--- src/rtl/xike_pkg.sv ---
// ============================================================================
// Package : xike_pkg
// Shared constants and FSM encodings for the Xike frame packer.
// Rev     : 1.0
// ============================================================================
`default_nettype none

package xike_pkg;

    localparam int N_CH_DEF   = 16;
    localparam int CH_W_DEF   = 4;
    localparam int DATA_W_DEF = 16;

    typedef enum logic [1:0] {
        SYNC = 2'd0,
        FILL = 2'd1,
        DROP = 2'd2
    } wr_state_t;

    typedef enum logic [0:0] {
        IDLE   = 1'b0,
        STREAM = 1'b1
    } rd_state_t;

endpackage

`default_nettype wire

--- src/rtl/frame_bank_ram.sv ---
// ============================================================================
// Module : frame_bank_ram
// Two-bank sample store, one write port, asynchronous read, addr {bank, idx}.
// Rev    : 1.0
// ============================================================================
`default_nettype none

module frame_bank_ram #(
    parameter int DATA_W = 16,
    parameter int ADDR_W = 5
) (
    input  logic              clk,
    input  logic              we,
    input  logic [ADDR_W-1:0] waddr,
    input  logic [DATA_W-1:0] wdata,
    input  logic [ADDR_W-1:0] raddr,
    output logic [DATA_W-1:0] rdata
);

    logic [DATA_W-1:0] mem [0:(1<<ADDR_W)-1];

    always_ff @(posedge clk) begin
        if (we) begin
            mem[waddr] <= wdata;
        end
    end

    assign rdata = mem[raddr];

endmodule

`default_nettype wire

--- src/rtl/channel_frame_packer.sv ---
// ============================================================================
// Module : channel_frame_packer
// Packs per-channel samples into N_CH-word frames, ping-pong buffered, AXIS out.
// Rev    : 1.0
// ============================================================================
`default_nettype none

module channel_frame_packer
    import xike_pkg::*;
#(
    parameter int DATA_W = DATA_W_DEF,
    parameter int N_CH   = N_CH_DEF,
    parameter int CH_W   = CH_W_DEF
) (
    input  logic              clk,
    input  logic              rst,
    input  logic              in_valid,
    input  logic [DATA_W-1:0] in_data,
    input  logic [CH_W-1:0]   in_ch,
    input  logic              in_last,
    output logic              m_tvalid,
    input  logic              m_tready,
    output logic [DATA_W-1:0] m_tdata,
    output logic [CH_W-1:0]   m_tuser,
    output logic              m_tlast,
    output logic [15:0]       frame_cnt,
    output logic [15:0]       drop_cnt,
    output logic              seq_err
);

    localparam logic [CH_W-1:0] LAST_CH = CH_W'(N_CH - 1);

    logic [1:0]        full;
    logic [1:0]        set_full;
    logic [1:0]        clr_full;

    wr_state_t         wr_state;
    wr_state_t         wr_state_n;
    logic              wr_bank;
    logic              wr_bank_n;
    logic [CH_W-1:0]   wr_idx;
    logic [CH_W-1:0]   wr_idx_n;
    logic [CH_W-1:0]   wr_addr_idx;
    logic              wr_en;
    logic              start;
    logic              drop_inc;
    logic              err_det;
    logic              seq_ok;

    rd_state_t         rd_state;
    logic              rd_bank;
    logic [CH_W-1:0]   rd_idx;
    logic              rd_addr_bank;
    logic [CH_W-1:0]   rd_addr_idx;
    logic [DATA_W-1:0] rd_word;
    logic              hs;
    logic              hs_last;

    // FILL and DROP both track the expected channel so a malformed frame is
    // flagged even while it is being discarded.
    always_comb begin
        seq_ok      = (in_ch == wr_idx) && (in_last == (wr_idx == LAST_CH));
        wr_state_n  = wr_state;
        wr_bank_n   = wr_bank;
        wr_idx_n    = wr_idx;
        wr_addr_idx = wr_idx;
        wr_en       = 1'b0;
        start       = 1'b0;
        drop_inc    = 1'b0;
        err_det     = 1'b0;
        set_full    = 2'b00;
        if (in_valid) begin
            case (wr_state)
                FILL, DROP: begin
                    if (seq_ok) begin
                        wr_en = (wr_state == FILL);
                        if (wr_idx == LAST_CH) begin
                            wr_state_n = SYNC;
                            wr_idx_n   = '0;
                            if (wr_state == FILL) begin
                                set_full[wr_bank] = 1'b1;
                                wr_bank_n         = ~wr_bank;
                            end
                        end else begin
                            wr_idx_n = wr_idx + CH_W'(1);
                        end
                    end else begin
                        err_det    = 1'b1;
                        wr_state_n = SYNC;
                        wr_idx_n   = '0;
                        start      = (in_ch == '0);
                    end
                end
                default: begin
                    wr_state_n = SYNC;
                    start      = (in_ch == '0);
                end
            endcase
            // A channel-0 sample opens a frame, whether from SYNC or after a violation.
            if (start) begin
                wr_addr_idx = '0;
                wr_idx_n    = CH_W'(1);
                if (!full[wr_bank]) begin
                    wr_en      = 1'b1;
                    wr_state_n = FILL;
                end else begin
                    drop_inc   = 1'b1;
                    wr_state_n = DROP;
                end
            end
        end
    end

    always_comb begin
        hs           = m_tvalid && m_tready;
        hs_last      = hs && m_tlast;
        clr_full     = 2'b00;
        if (hs_last) begin
            clr_full[rd_bank] = 1'b1;
        end
        rd_addr_bank = hs_last ? ~rd_bank : rd_bank;
        rd_addr_idx  = ((rd_state == STREAM) && !hs_last) ? rd_idx + CH_W'(1) : '0;
    end

    frame_bank_ram #(
        .DATA_W (DATA_W),
        .ADDR_W (CH_W + 1)
    ) u_ram (
        .clk   (clk),
        .we    (wr_en),
        .waddr ({wr_bank, wr_addr_idx}),
        .wdata (in_data),
        .raddr ({rd_addr_bank, rd_addr_idx}),
        .rdata (rd_word)
    );

    always_ff @(posedge clk) begin
        if (rst) begin
            wr_state <= SYNC;
            wr_bank  <= 1'b0;
            wr_idx   <= '0;
            full     <= 2'b00;
            drop_cnt <= '0;
            seq_err  <= 1'b0;
        end else begin
            wr_state <= wr_state_n;
            wr_bank  <= wr_bank_n;
            wr_idx   <= wr_idx_n;
            full     <= (full | set_full) & ~clr_full;
            seq_err  <= err_det;
            if (drop_inc) begin
                drop_cnt <= drop_cnt + 16'd1;
            end
        end
    end

    assign m_tuser = rd_idx;

    always_ff @(posedge clk) begin
        if (rst) begin
            rd_state  <= IDLE;
            rd_bank   <= 1'b0;
            rd_idx    <= '0;
            m_tvalid  <= 1'b0;
            m_tdata   <= '0;
            m_tlast   <= 1'b0;
            frame_cnt <= '0;
        end else begin
            case (rd_state)
                IDLE: begin
                    if (full[rd_bank]) begin
                        rd_state <= STREAM;
                        rd_idx   <= '0;
                        m_tvalid <= 1'b1;
                        m_tdata  <= rd_word;
                        m_tlast  <= (N_CH == 1);
                    end
                end
                STREAM: begin
                    if (hs) begin
                        if (m_tlast) begin
                            rd_bank   <= ~rd_bank;
                            rd_idx    <= '0;
                            frame_cnt <= frame_cnt + 16'd1;
                            // Other bank already waiting: chain without a bubble.
                            if (full[~rd_bank]) begin
                                m_tdata <= rd_word;
                                m_tlast <= (N_CH == 1);
                            end else begin
                                rd_state <= IDLE;
                                m_tvalid <= 1'b0;
                                m_tlast  <= 1'b0;
                            end
                        end else begin
                            rd_idx  <= rd_addr_idx;
                            m_tdata <= rd_word;
                            m_tlast <= (rd_addr_idx == LAST_CH);
                        end
                    end
                end
                default: rd_state <= IDLE;
            endcase
        end
    end

endmodule

`default_nettype wire
--- config.mk ---
export PLATFORM = ihp-sg13g2
export DESIGN_NAME = channel_frame_packer
export DESIGN_NICKNAME = d
export VERILOG_FILES = /design/src/rtl/xike_pkg.sv /design/src/rtl/frame_bank_ram.sv /design/src/rtl/channel_frame_packer.sv
export SDC_FILE = /design/constraint.sdc
export NUM_CORES = 1
export LEC_CHECK = 0
export BUFFER_PORTS_ARGS = -buffer_cell sg13g2_buf_2
export CORE_MARGIN = 18
export CORE_UTILIZATION = 45
export DETAILED_ROUTE_END_ITERATION = 12
export GPL_TIMING_DRIVEN = 0
export HOLD_SLACK_MARGIN = 0.02
export PLACE_DENSITY = 0.65
export SYNTH_ARGS = -nofsm -noshare
export SYNTH_HDL_FRONTEND = slang
export SYNTH_SLANG_ARGS = --single-unit
--- constraint.sdc ---
create_clock -name clk -period 2.28 [get_ports clk]
set_clock_uncertainty 0.1 [all_clocks]
set_input_delay 0.456 -clock clk [delete_from_list [all_inputs] [get_ports clk]]
set_output_delay 0.456 -clock clk [all_outputs]
set_load 0.005 [all_outputs]
Word-level counts from Yosys, hierarchy flattened
Memories as Yosys holds them, arrays and structs flattened.
Index checks and enable logic that the tools add are counted.
Word-level totals
  flip-flop bits (word level): 66
  bits in latches: 0
  memory bits (writable): 512
  ROM bits: 0
  input bits: 25
  output and inout port bits: 55
  logic and storage cells: 127
  memories: 1
Memories
  u_ram.mem: words 32, width 16, rd ports 1, clocked after memory_dff 0, wr ports 1, RTL line frame_bank_ram.sv:20  | logic [DATA_W-1:0] mem [0:(1<<ADDR_W)-1];
Operators by class
  $add $sub $neg: 4
  $mul: 0
  divide/modulo/power cells: 0
  $lt $le $gt $ge: 5
  equal/unequal tests: 12
  shift operators: 0
  multiplexer cells: 66
  bitwise gates (word level): 8
  reductions and logical operators: 18
Operators with widths (count)
  16-bit 2-to-1 mux: 4
  4-bit 2-to-1 mux: 10
  1-bit 2-to-1 mux: 34
  16-bit by 1-bit adder with 16-bit output (second input constant): 2
  16-bit case mux with 2 select lines: 1
  2-bit 2-to-1 mux: 11
  4-bit by 1-bit adder with 4-bit output (second input constant): 2
  4-bit == test (second input constant): 2
  4-bit case mux with 2 select lines: 1
  1-bit logical AND: 6
  1-bit by 2-bit < comparator with 1-bit output (second input constant): 3
  2-bit != test (second input constant): 3
  1-bit case mux with 2 select lines: 3
  2-bit AND reduction: 3
  3-bit AND reduction: 2
  1-bit NOT: 5
  5-bit AND reduction: 1
  4-bit == test: 1
  4-bit zero test: 1
  4-bit != test (second input constant): 1
  4-bit AND reduction: 1
  3-bit by 2-bit != test with 1-bit output (second input constant): 1
  3-bit OR reduction: 1
  2-bit AND: 1
  11 further kinds: 13

Depth between registers and ports, before layout
  depth after elaboration: 11
  gate-level depth with buffers: 13
  gate-level depth less buffers: 7

Modules after synthesis
Synthesis repeated with hierarchy kept, for this count alone.
Unflattened totals
  cells, all modules: 2002
  area, all modules: 51882.4 sq um
Modules (own cells, without submodules)
  frame_bank_ram: instances 1, cells each 1603, area each 45356.0 sq um, seq. area each 25082.3 sq um
  channel_frame_packer: instances 1, cells each 399, area each 6526.4 sq um, seq. area each 3233.3 sq um

Worst setup path before layout
OpenSTA, ideal clock, no wires.
  path kind: input-to-reg
  start: in in_ch[1]
  end: mem u_ram.mem[29][10]
  library setup time: 122 ps
  data arrival time: 1752 ps
  required time: 2058 ps
  path slack: 306 ps
  stages: 12
  buffers on the path: 5
  cells stage by stage: xor2_1 > nor4_2 > and3_1 > buf_8 > o21ai_1 > buf_4 > or2_1 > buf_1 > nor2_1 > buf_4 > buf_8 > mux2_1
On the way
  cells in the longest elaborated chain, start to end: 9
  elaborated cells on any way between the ends: 15
  those cells by class: eq/ne (1); mux (12); reduce/logical (2)
Ends and longest elaborated chain
  from (decl): RTL line channel_frame_packer.sv:19  | input logic [CH_W-1:0] in_ch,
  4-bit == test: RTL line channel_frame_packer.sv:62  | seq_ok = (in_ch == wr_idx) && (in_last == (wr_idx == LAST_CH));
  1-bit logical AND: RTL line channel_frame_packer.sv:62
  1-bit 2-to-1 mux: RTL line channel_frame_packer.sv:75  | if (seq_ok) begin
  1-bit 2-to-1 mux: RTL line channel_frame_packer.sv:73  | case (wr_state)
  1-bit 2-to-1 mux, on equally long branches: RTL line channel_frame_packer.sv:103, channel_frame_packer.sv:72
  1-bit 2-to-1 mux: RTL line channel_frame_packer.sv:100  | if (start) begin
  1-bit 2-to-1 mux: RTL line channel_frame_packer.sv:72  | if (in_valid) begin
  1-bit 2-to-1 mux: RTL line frame_bank_ram.sv:23  | if (we) begin
  1-bit 2-to-1 mux (implied by the code): RTL line frame_bank_ram.sv:24  | mem[waddr] <= wdata;
  to (decl): RTL line frame_bank_ram.sv:20
Parallel ways exist; a longest one is shown, timed or not. The select of a mux whose other input is x is not followed.

Final worst setup path
  start: reg rd_idx[1] (netlist: m_tuser[1])
  end: reg m_tdata[10]
On the way
  cells in the longest elaborated chain, start to end: 7
  elaborated cells on any way between the ends: 8
  those cells by class: add/sub (1); mux (6); memory (1)
Ends and longest elaborated chain
  from (decl): RTL line channel_frame_packer.sv:52  | logic [CH_W-1:0] rd_idx;
  from (signal assigned): RTL line channel_frame_packer.sv:195  | rd_idx <= rd_addr_idx;
  4-bit by 1-bit adder with 4-bit output *: RTL line channel_frame_packer.sv:122  | rd_addr_idx = ((rd_state == STREAM) && !hs_last) ? rd_idx + CH_W'(1) : '0;
  4-bit 2-to-1 mux *: RTL line channel_frame_packer.sv:122
  memory read 32 x 16 bit *
  16-bit 2-to-1 mux: RTL line channel_frame_packer.sv:186  | if (full[~rd_bank]) begin
  16-bit 2-to-1 mux: RTL line channel_frame_packer.sv:181  | if (m_tlast) begin
  16-bit 2-to-1 mux: RTL line channel_frame_packer.sv:180  | if (hs) begin
  16-bit case mux with 2 select lines *: RTL line channel_frame_packer.sv:169  | case (rd_state)
  to (signal assigned): RTL line channel_frame_packer.sv:175  | m_tdata <= rd_word;
  to (signal assigned): RTL line channel_frame_packer.sv:187  | m_tdata <= rd_word;
  to (signal assigned): RTL line channel_frame_packer.sv:196  | m_tdata <= rd_word;
  to (decl): RTL line channel_frame_packer.sv:23  | output logic [DATA_W-1:0] m_tdata,
Every way passes the cells marked *; elsewhere a longest branch is shown, timed or not. The select of a mux whose other input is x is not followed.
A chain may end at the register's enable or synchronous reset.

==> reports/metrics.csv <==
stage,metric,value,unit
critical_path,worstSetupPathType,reg2reg,
sta,timing.final.crit_share,98.4,%
routing,post_drt_wl_per_cell,49.2,µm
sta,max_freq,446,MHz
routing,drt_pre_antenna_iters,5,
yosys,synth.lib_cells_used.distinct,36,
critical_path,crit_path_start_kind,register,
sta,hold_viol_final,0,
hold_path,hold_path_class,reg2reg,
power,ir_drop,7690,µV
final_layout,nFillCells,5841,
clocking,cts.path.max_buffers,3,
grt,grt_pass1_vias,23431,
power,cellLeakagePower,3590,nW
yosys,dominantRegCellSynth,dfrbpq_1,
floorplan,fp.dieW,378,µm
routing,dr_wl_metal4,20.2,mm
clocking,clock-root-buffer,buf_16,
clocking,clock_sinks,578,
critical_path,timing.critical_path.mode_cell,buf_8,
grt,antenna_violations_before_repair,0,
final_layout,area_growth_syn_to_layout,26.9,%
place,dp_hpwl,134,mm
final_layout,area.sequential,28300,µm²
clocking,insertion_delay,0.37,ns
clocking,numCtsBuffers,90,
critical_path,worst-endpoint-arrival,2.39,ns
routing,totalWireLength,174,mm
routing,detailroute.wirelength.metal3,78.1,mm
critical_path,crit_family,buffers and inverters,
place,numPortBuffers,60,
critical_path,critPathSlowestCell,o21ai_1,
routing,detail_route.vias_per_cell,6.86,
final_layout,area_of_the_multi_input_gates,21100,µm²
floorplan,dieHeight,378,µm
sta,drv_fanout,1,
critical_path,critical_path_peak_fanout,8,
critical_path,end_kind,register,
floorplan,core_area,116000,µm²
sta,rsz0062_at_grt,yes,
floorplan,floorplan.initialDensity,45.3,%
critical_path,timing.critical_path.required,2.42,ns
critical_path,regToRegSetupSlack,0.04,ns
sta,setup_viol_count_final,0,
final_layout,finish.net_count,3553,
yosys,netlist_instances,2516,
yosys,seq_area_frac_synth,53.8,%
run,drv.max_cap_violation_count,0,
grt,grt_first_pass_wirelength,232,mm
floorplan,tapCellCount,0,
place,finalWeightedCongestion,0.540,
critical_path,cp_num_buf_inv,6,
final_layout,design_area,66800,µm²
grt,grtUsageTotal,15.5,%
critical_path,worstPathCellList,buf_8 > buf_8 > and2_2 > xnor2_1 > buf_8 > buf_1 > nand2_2 > buf_2 > buf_2 > o21ai_1 > a21oi_1 > a221oi_1 > nor4_1,
status,violations,fanout limit,
grt,largest_net_degree_at_the_start_of_global_routing,17,
routing,wirelength_metal2,73.8,mm
clocking,cts_tree,done,
floorplan,io_pins,80,
routing,first_iter_violations,2393,
yosys,avgSynthCellArea,20.9,µm²
grt,globalRouteOverflowTotal,0,
sta,timing_worst_slew_pin_value,0.662,ns
power,power.density,357,nW/µm²
sta,fin_crit,2.24,ns
floorplan,placement_rows,90,
routing,vias,24234,
status,result_of_the_run,"finished, violations left",
power,finalPower,23.8,mW
final_layout,layout-drive-gt1-share,15.0,%
final_layout,antenna_cells,0,
yosys,netlist_area,52600,µm²
clocking,cts-htree-levels,4,
routing,final_antenna_net_count,0,
yosys,postSynthRegisterBits,578,
place,dpl-instance-area,58800,µm²
clocking,clkTransAtPathRegs,0.02,ns
floorplan,die-area,143000,µm²
yosys,synth_warnings,1,
critical_path,worst_path_largest_cell_delay,0.24,ns
sta,finalMaxSlewViolations,0,
routing,drcViolationCount,0,
sta,max_slew_margin,73.6,%
==> synthesized netlist by cell type (21+ instances only) <==
cell      number  share of area [%]
buf_8         39                1.7
buf_4         34               0.94
mux2_1       612                 21
nand2_1      118                1.6
nor4_1        39               0.81
a22oi_1       27               0.56
o21ai_1      140                2.4
a21o_1        21               0.51
a221oi_1      54                1.5
nor3_1        42               0.72
buf_2         53               0.91
nand2b_1      44               0.76
dfrbpq_1     578                 54
xnor2_1       21               0.58
nor2_1       106                1.5
xor2_1        26               0.72
inv_1         43               0.44
buf_1        170                2.3
nand4_1       26               0.54
and2_1        27               0.47
nand3_1       83                1.4
a21oi_1      114                2.0
==> stage by stage <==
step | setup WS (ns) | instances | utilization, % | TNS [ns] | hold WS [ns]
after global routing | -0.0413 | 3534 | 57.5 | -0.826 | 0.0495
after floorplan | 0.306 | 3093 | - | 0 | 0.174
after detailed placement | -1.35 | 3349 | 50.6 | -113.90 | 0.200
after global placement | -0.556 | 3153 | 49.4 | -9.67 | 0.197
after CTS | 0.0000291 | 3459 | 55.6 | 0 | 0.162
final | 0.0363 | 3534 | 57.5 | 0 | 0.203
==> power breakdown <==
group	internal [mW]	total, mW	switching (mW)
Combinational	0.120	0.456	0.336
Clock	6.24	9.50	3.26
Sequential	13.8	13.9	0.0298
==> worst paths after layout <==
check | startpoint | end | depth (start not counted)
max | m_tuser[1]$_SDFFE_PP0P_ | m_tdata[10]$_SDFFE_PP0P_ | 13
min | m_tdata[5]$_SDFFE_PP0P_ | m_tdata[5]$_SDFFE_PP0P_ | 2
max reg2reg | m_tuser[1]$_SDFFE_PP0P_ | m_tdata[10]$_SDFFE_PP0P_ | 13
min reg2reg | m_tdata[5]$_SDFFE_PP0P_ | m_tdata[5]$_SDFFE_PP0P_ | 2
==> logic make-up (layout without fill, tap and decap cells) <==
group,count (synthesis),count (layout),share of synthesized area (%)
AO/OA/AOI/OAI,356,356,6.93
XOR/XNOR,47,47,1.30
buffers and inverters,341,782,6.49
flip-flops,578,578,53.8
multiplexers,617,617,21.5
other,1,578,0.0138
AND/OR/NAND/NOR,576,576,10.0
==> state kept, by name (all words and copies together) (netlist names) <==
signal / cells
m_tuser: 4
rd_state: 1
full: 2
frame_cnt: 16
u_ram.mem: 512
seq_err: 1
m_tlast: 1
m_tvalid: 1
rd_bank: 1
drop_cnt: 16
wr_bank: 1
m_tdata: 16
wr_state: 2
wr_idx: 4
==> layout make-up <==
| type | instances | area share [%] |
|---|---|---|
| Buffer | 289 | 5.75 |
| Clock buffer | 98 | 6.66 |
| Inverter | 44 | 0.364 |
| Multi-Input combinational cell | 1596 | 31.6 |
| Sequential cell | 578 | 42.4 |
| Tie cell | 578 | 6.28 |
| Timing Repair Buffer | 351 | 6.99 |
==> repair_timing <==
| item | CTS | global route |
|---|---|---|
| pin swaps | 15 | 32 |
| endpoints found under the hold margin | 0 | 0 |
| endpoints found under the setup margin | 278 | 205 |
| gates resized for setup | 311 | 222 |
| hold buffers | 0 | 0 |
| setup buffers | 13 | 82 |
==> layout by cell type (no fill, tap or decap), drive strengths merged <==
master and count:
a21o 21, a21oi 114, buf 738, nand3 83
and3 13, nor2 107, nand4 26, and4 9
nand2b 44, mux2 612, xor2 26, mux4 5
nor4 42, dfrbpq 578, inv 44, xnor2 21
a221oi 54, or3 4, nand2 118, nor2b 12
nor3 47, nand3b 17, or2 12, or4 15
a22oi 27, and2 27, tiehi 578, o21ai 140
==> metal layers <==
layer	global-route usage [%]	vias to the layer above	part of all wire, %
Metal2	33.7	11606	42
Metal4	3.33	103	12
Metal5	0.635	-	1.1
Metal1	-	10830	-
Metal3	25.3	1695	45
==> worst min-delay path, cell delays in order, from the launching register on <==
cell and delay [ns]:
dfrbpq_1 0.18, nand3_1 0.04, o21ai_1 0.04
Power figures use the tool's default switching activity.
